## config.mk

```make
export PLATFORM = asap7
export DESIGN_NAME = bin2bcd_seq
export DESIGN_NICKNAME = d
export VERILOG_FILES = /design/src/rtl/bin2bcd_seq.sv
export SDC_FILE = /design/constraint.sdc
export NUM_CORES = 2
export LEC_CHECK = 0
export BUFFER_PORTS_ARGS = -buffer_cell BUFx3_ASAP7_75t_R
export CAP_MARGIN = 20
export CORE_ASPECT_RATIO = 1.5
export CORE_MARGIN = 2
export CORE_UTILIZATION = 60
export CORNER = TC
export DETAILED_ROUTE_END_ITERATION = 16
export MAX_ROUTING_LAYER = M5
export PLACE_DENSITY = 0.83
export SLEW_MARGIN = 20
export SYNTH_ARGS = -nofsm -noshare
export SYNTH_HDL_FRONTEND = slang
export SYNTH_SLANG_ARGS = --single-unit
```

## constraint.sdc

```tcl
# times in ps, capacitances in fF
create_clock -name clk -period 981 [get_ports clk]
set_input_delay 49.05 -clock clk [delete_from_list [all_inputs] [get_ports clk]]
set_output_delay 49.05 -clock clk [all_outputs]
set_load 2 [all_outputs]
```

## src/rtl/bin2bcd_seq.sv

```systemverilog
// Sequential double-dabble converter: turns a W-bit unsigned value into packed BCD,
// one bit per clock, and reports how many significant decimal digits the result has.
module bin2bcd_seq #(
  parameter int W      = 256,
  parameter int DIGITS = 78,
  parameter int CW     = 9
) (
  input  logic                  clk,
  input  logic                  reset,
  input  logic                  start,
  input  logic [W-1:0]          bin_in,
  output logic                  busy,
  output logic                  ready,
  output logic [4*DIGITS-1:0]   bcd_out,
  output logic [6:0]            digit_count
);

  localparam int BW = 4 * DIGITS;

  typedef enum logic [1:0] {
    IDLE = 2'd0,
    CONV = 2'd1,
    DONE = 2'd2
  } state_t;

  state_t          state_r;
  logic [W-1:0]    bin_r;
  logic [BW-1:0]   scr_r;
  logic [CW-1:0]   cnt_r;

  logic [BW-2:0]   adj_s;
  logic [BW-1:0]   scr_next_s;
  logic [W-1:0]    bin_next_s;
  logic            last_s;
  logic [6:0]      nd_s;

  // The top digit's adjusted MSB is always shifted out, so only its low 3 bits are kept
  // (adding 3 mod 8 gives the same low bits as the 4-bit add).
  function automatic logic [BW-2:0] add3_all(input logic [BW-1:0] v);
    logic [BW-2:0] r;
    r = '0;
    for (int d = 0; d < DIGITS - 1; d++) begin
      r[4*d +: 4] = (v[4*d +: 4] >= 4'd5) ? (v[4*d +: 4] + 4'd3) : v[4*d +: 4];
    end
    r[BW-2 -: 3] = (v[BW-1 -: 4] >= 4'd5) ? 3'(v[BW-2 -: 3] + 3'd3) : v[BW-2 -: 3];
    return r;
  endfunction

  function automatic logic [6:0] sig_digits(input logic [BW-1:0] v);
    logic [6:0] n;
    n = 7'd1;
    for (int d = 0; d < DIGITS; d++) begin
      if (v[4*d +: 4] != 4'd0) begin
        n = 7'(d + 1);
      end else begin
        n = n;
      end
    end
    return n;
  endfunction

  // Next-iteration datapath: add-3 correction, then shift {scratch, binary} left by one.
  always_comb begin
    adj_s      = add3_all(scr_r);
    scr_next_s = {adj_s, bin_r[W-1]};
    bin_next_s = {bin_r[W-2:0], 1'b0};
    last_s     = (cnt_r == CW'(W - 1));
    nd_s       = sig_digits(scr_next_s);
  end

  // Control FSM and registered outputs; results are published only on the final iteration.
  always_ff @(posedge clk) begin
    if (!reset) begin
      state_r     <= IDLE;
      bin_r       <= '0;
      scr_r       <= '0;
      cnt_r       <= '0;
      busy        <= 1'b0;
      ready       <= 1'b0;
      bcd_out     <= '0;
      digit_count <= 7'd0;
    end else begin
      case (state_r)
        IDLE, DONE: begin
          if (start) begin
            bin_r   <= bin_in;
            scr_r   <= '0;
            cnt_r   <= '0;
            busy    <= 1'b1;
            ready   <= 1'b0;
            state_r <= CONV;
          end else begin
            state_r <= state_r;
          end
        end
        CONV: begin
          scr_r <= scr_next_s;
          bin_r <= bin_next_s;
          cnt_r <= cnt_r + CW'(1);
          if (last_s) begin
            bcd_out     <= scr_next_s;
            digit_count <= nd_s;
            busy        <= 1'b0;
            ready       <= 1'b1;
            state_r     <= DONE;
          end else begin
            state_r <= CONV;
          end
        end
        default: begin
          state_r <= IDLE;
          busy    <= 1'b0;
          ready   <= 1'b0;
        end
      endcase
    end
  end

endmodule

```

==> run_results.csv <==
group,metric,value,unit
sta,fmax,1500,MHz
floorplanning,rows,150,
sta,fin_skew,14.6,ps
clocking,htree_num_levels,2,
critical_path,ff2ff_setup_slack,315,ps
clocking,cts_tree,"done",
logic_synthesis,ys_warn_count,1,
sta,setup_viol,0,
outcome,violations,"max-slew violations",
layout,multi_input_area,344,um^2
placement,postPlaceCellArea,706,um^2
clocking,cts_resized,0,
critical_path,cp_max_fo,143,
critical_path,worstPathArrival,745,ps
layout,num_antenna_cells,0,
clocking,root_buffer,"BUFx8",
floorplanning,start_util,60.8,%
layout,drive_above_1_share,40.8,%
pwr,leakage,794,nW
logic_synthesis,yosysTopAreaCell,"DFFHQNx1",
layout,area_delta_synth_final,14.3,%
drt,via_per_inst,7.99,
logic_synthesis,ys_top_cells_by_area,"DFFHQNx1, OA211x2, NAND2x1",
sta,tightest_slew,447,ps
drt,wl_per_cell,2.64,um
floorplanning,die_y,44.9,um
clocking,max-clock-path-buffers,3,
clocking,clkLatencyLatePin,108,ps
drt,ant_nets,0,
critical_path,cp.required,1059,ps
sta,drv_slew,171,
global_route,grt_pass1_wl,24900,um
logic_synthesis,postSynthCellCount,5213,
global_route,grt_max_degree,230,
sta,hold_viol,0,
placement,place_congestion,0.637,
global_route,globalRouteOverflowTotal,0,
drt,drc_errors,0,
worst_hold_path,min_from,"bin_in[237]",
clocking,cts_setup_buffers,0,
sta,fin_crit_sh,67.9,%
floorplanning,die_x,31.3,um
pwr,power.density,2930,nW/um^2
logic_synthesis,synthesis.nets,5472,
worst_hold_path,holdCritPathClass,"in2reg",
worst_hold_path,whs_path_depth,5,
sta,max_slew_margin,-39.7,%
floorplanning,die-area,1400,um^2
floorplanning,core-area,1100,um^2
critical_path,reg2reg_depth,10,
worst_hold_path,min_delay_worst_endpoint,"bin_r[237]$_SDFFE_PN0P_",
critical_path,r2r_end,"bin_r[101]$_SDFFE_PN0P_",
pwr,ir_drop,3.10,mV
global_route,grtUsageTotal,17.4,%
critical_path,worstSetupPathType,"reg2reg",
clocking,clock-sinks,900,
layout,nFillCells,4819,
global_route,grt_pass1_vias,45466,
logic_synthesis,avgSynthCellArea,0.128,um^2
clocking,tritoncts.num_buffers,46,
drt,dr.first_iter.drc_count,1623,
sta,grt_setup_unrepaired,"no",
run,cap_violations,0,
clocking,clkSlewWorstSetupHoldPaths,24,ps
placement,hpwl,10600,um
logic_synthesis,yosysTopAreaCellShare,39.3,%
layout,nets,6166,
placement,portBuffers,579,
critical_path,worstSetupEndpointType,"register",
drt,wl,16700,um
logic_synthesis,yosysUniqueCellTypes,38,
logic_synthesis,synth_seq_cells,900,
layout,final_design_area_no_fill,764,um^2
critical_path,reg2reg_from,"state_r[0]$_SDFFE_PN0P_",
sta,timing.final.crit_period,666,ps
drt,first_pass_iters,5,
drt,vias,50536,
logic_synthesis,ys_seq_area_share,39.3,%
logic_synthesis,netlist_area,668,um^2
sta,fin_tns_setup,0,ps
floorplanning,top_level_ports,580,
outcome,status,"finished, violations left",
sta,fin_hold_ws,6.06,ps
layout,regArea,262,um^2
critical_path,startpoint_type,"register",
==> synthesized netlist by cell type, drive strengths merged <==
cell type  number
OA211         645
OA22            2
AO21          285
INV           727
OR4            39
NOR3            2
AO221           1
OA21          107
NAND2         685
OR5             9
AND2          347
AND4           32
AO211           1
AOI22           1
DFFHQN        900
AND3           72
OR3            50
XNOR2          64
AOI21          57
AOI211        258
XOR2           18
OAI22          83
BUF           407
AND5            7
NOR2           43
OAI21          58
AO32          228
OR2            85
==> metrics by stage <==
step                      utilization (%)  instances  setup WS [ps]  total power, W
after CTS                            68.9       6301            339         0.00222
after global placement               64.1       5791            343         0.00140
after detailed placement             64.2       5795            353         0.00140
final                                69.5       6321            315         0.00224
after floorplan                         -       5213            509         0.00137
after global routing                 69.5       6321            329         0.00228
==> sequential cells by signal, summed over array words and instances (netlist names) <==
register and count:
bin_r 256, bcd_out 312, digit_count 7, busy 1, state_r 2, scr_r 312
ready 1, cnt_r 9
==> cell families (layout without fill, tap and decap cells) <==
group / count (synthesis) / count (layout) / synth area share (%)
buffers and inverters: 1134 / 1866 / 9.24
DFF: 900 / 900 / 39.3
xor gates and xnor gates: 82 / 82 / 1.97
and+or+nand+nor: 1371 / 1371 / 18.2
AOI/OAI and AO/OA: 1726 / 1726 / 31.3
==> metal layers <==
layer / share of wire, % / wire length, um / track usage, % / vias up
M1: - / - / - / 19414
M2: 35 / 5810 / 31.2 / 27416
M3: 47 / 7920 / 26.6 / 3423
M4: 16 / 2610 / 5.90 / 283
M5: 2.1 / 350 / 1.77 / 0
M6: 0 / 0 / - / 0
M7: 0 / 0 / - / -
==> how the worst max path moves through the flow <==
| stage | to | depth (start not counted) | startpoint | slack [ps] |
|---|---|---|---|---|
| 2_1_floorplan | digit_count[0]$_SDFFE_PN0P_ | 15 | scr_r[12]$_SDFFE_PN0P_ | 509 |
| 3_3_place_gp | bcd_out[290]$_SDFFE_PN0P_ | 7 | state_r[0]$_SDFFE_PN0P_ | 343 |
| 3_5_place_dp | bcd_out[295]$_SDFFE_PN0P_ | 9 | state_r[0]$_SDFFE_PN0P_ | 353 |
| 4_1_cts | bcd_out[190]$_SDFFE_PN0P_ | 9 | state_r[0]$_SDFFE_PN0P_ | 339 |
| 5_1_grt | bcd_out[190]$_SDFFE_PN0P_ | 10 | state_r[0]$_SDFFE_PN0P_ | 329 |
| 6_report | bin_r[101]$_SDFFE_PN0P_ | 10 | state_r[0]$_SDFFE_PN0P_ | 315 |
==> worst max-delay path, stage by stage (launching register included) <==
cell,delay (ps)
DFFHQNx1,79
INVx4,15
BUFx24,33
NAND2x2,15
BUFx10,52
NAND2x1,32
BUFx10,32
BUFx24,27
BUFx24,70
OA211x2,107
AOI211x1,21
==> power by group <==
group / internal [W] / switching (W)
Clock: 0.000435 / 0.000391
Sequential: 0.00113 / 0.0000229
Combinational: 0.000120 / 0.000139
==> timing repair <==
item | CTS | global route
hold buffers | 420 | 7
setup endpoints to repair | 0 | 0
endpoints found under the hold margin | 261 | 7
==> placed cells by master, fill, tap and decap left out, types with 62 or more instances in the layout <==
master    instances
AND3x1           72
OAI22x1          83
NAND2x1         684
AOI211x1        258
AND2x2          347
OA21x2          107
XNOR2x2          62
OR2x2            81
AO32x1          228
OA211x2         645
INVx1           724
BUFx2           430
BUFx3           592
DFFHQNx1        899
AO21x1          282
==> cell type report <==
cell class              instances  share of cell area (%)
flip-flops and latches        900                    34.3
clock inverters                11                   0.177
multi-input cells            3179                    45.0
inverters                     727                    4.17
repair buffers               1053                    12.2
clock buffers                  75                    2.62
well taps                     376                    1.43
Power figures use the tool's default switching activity.
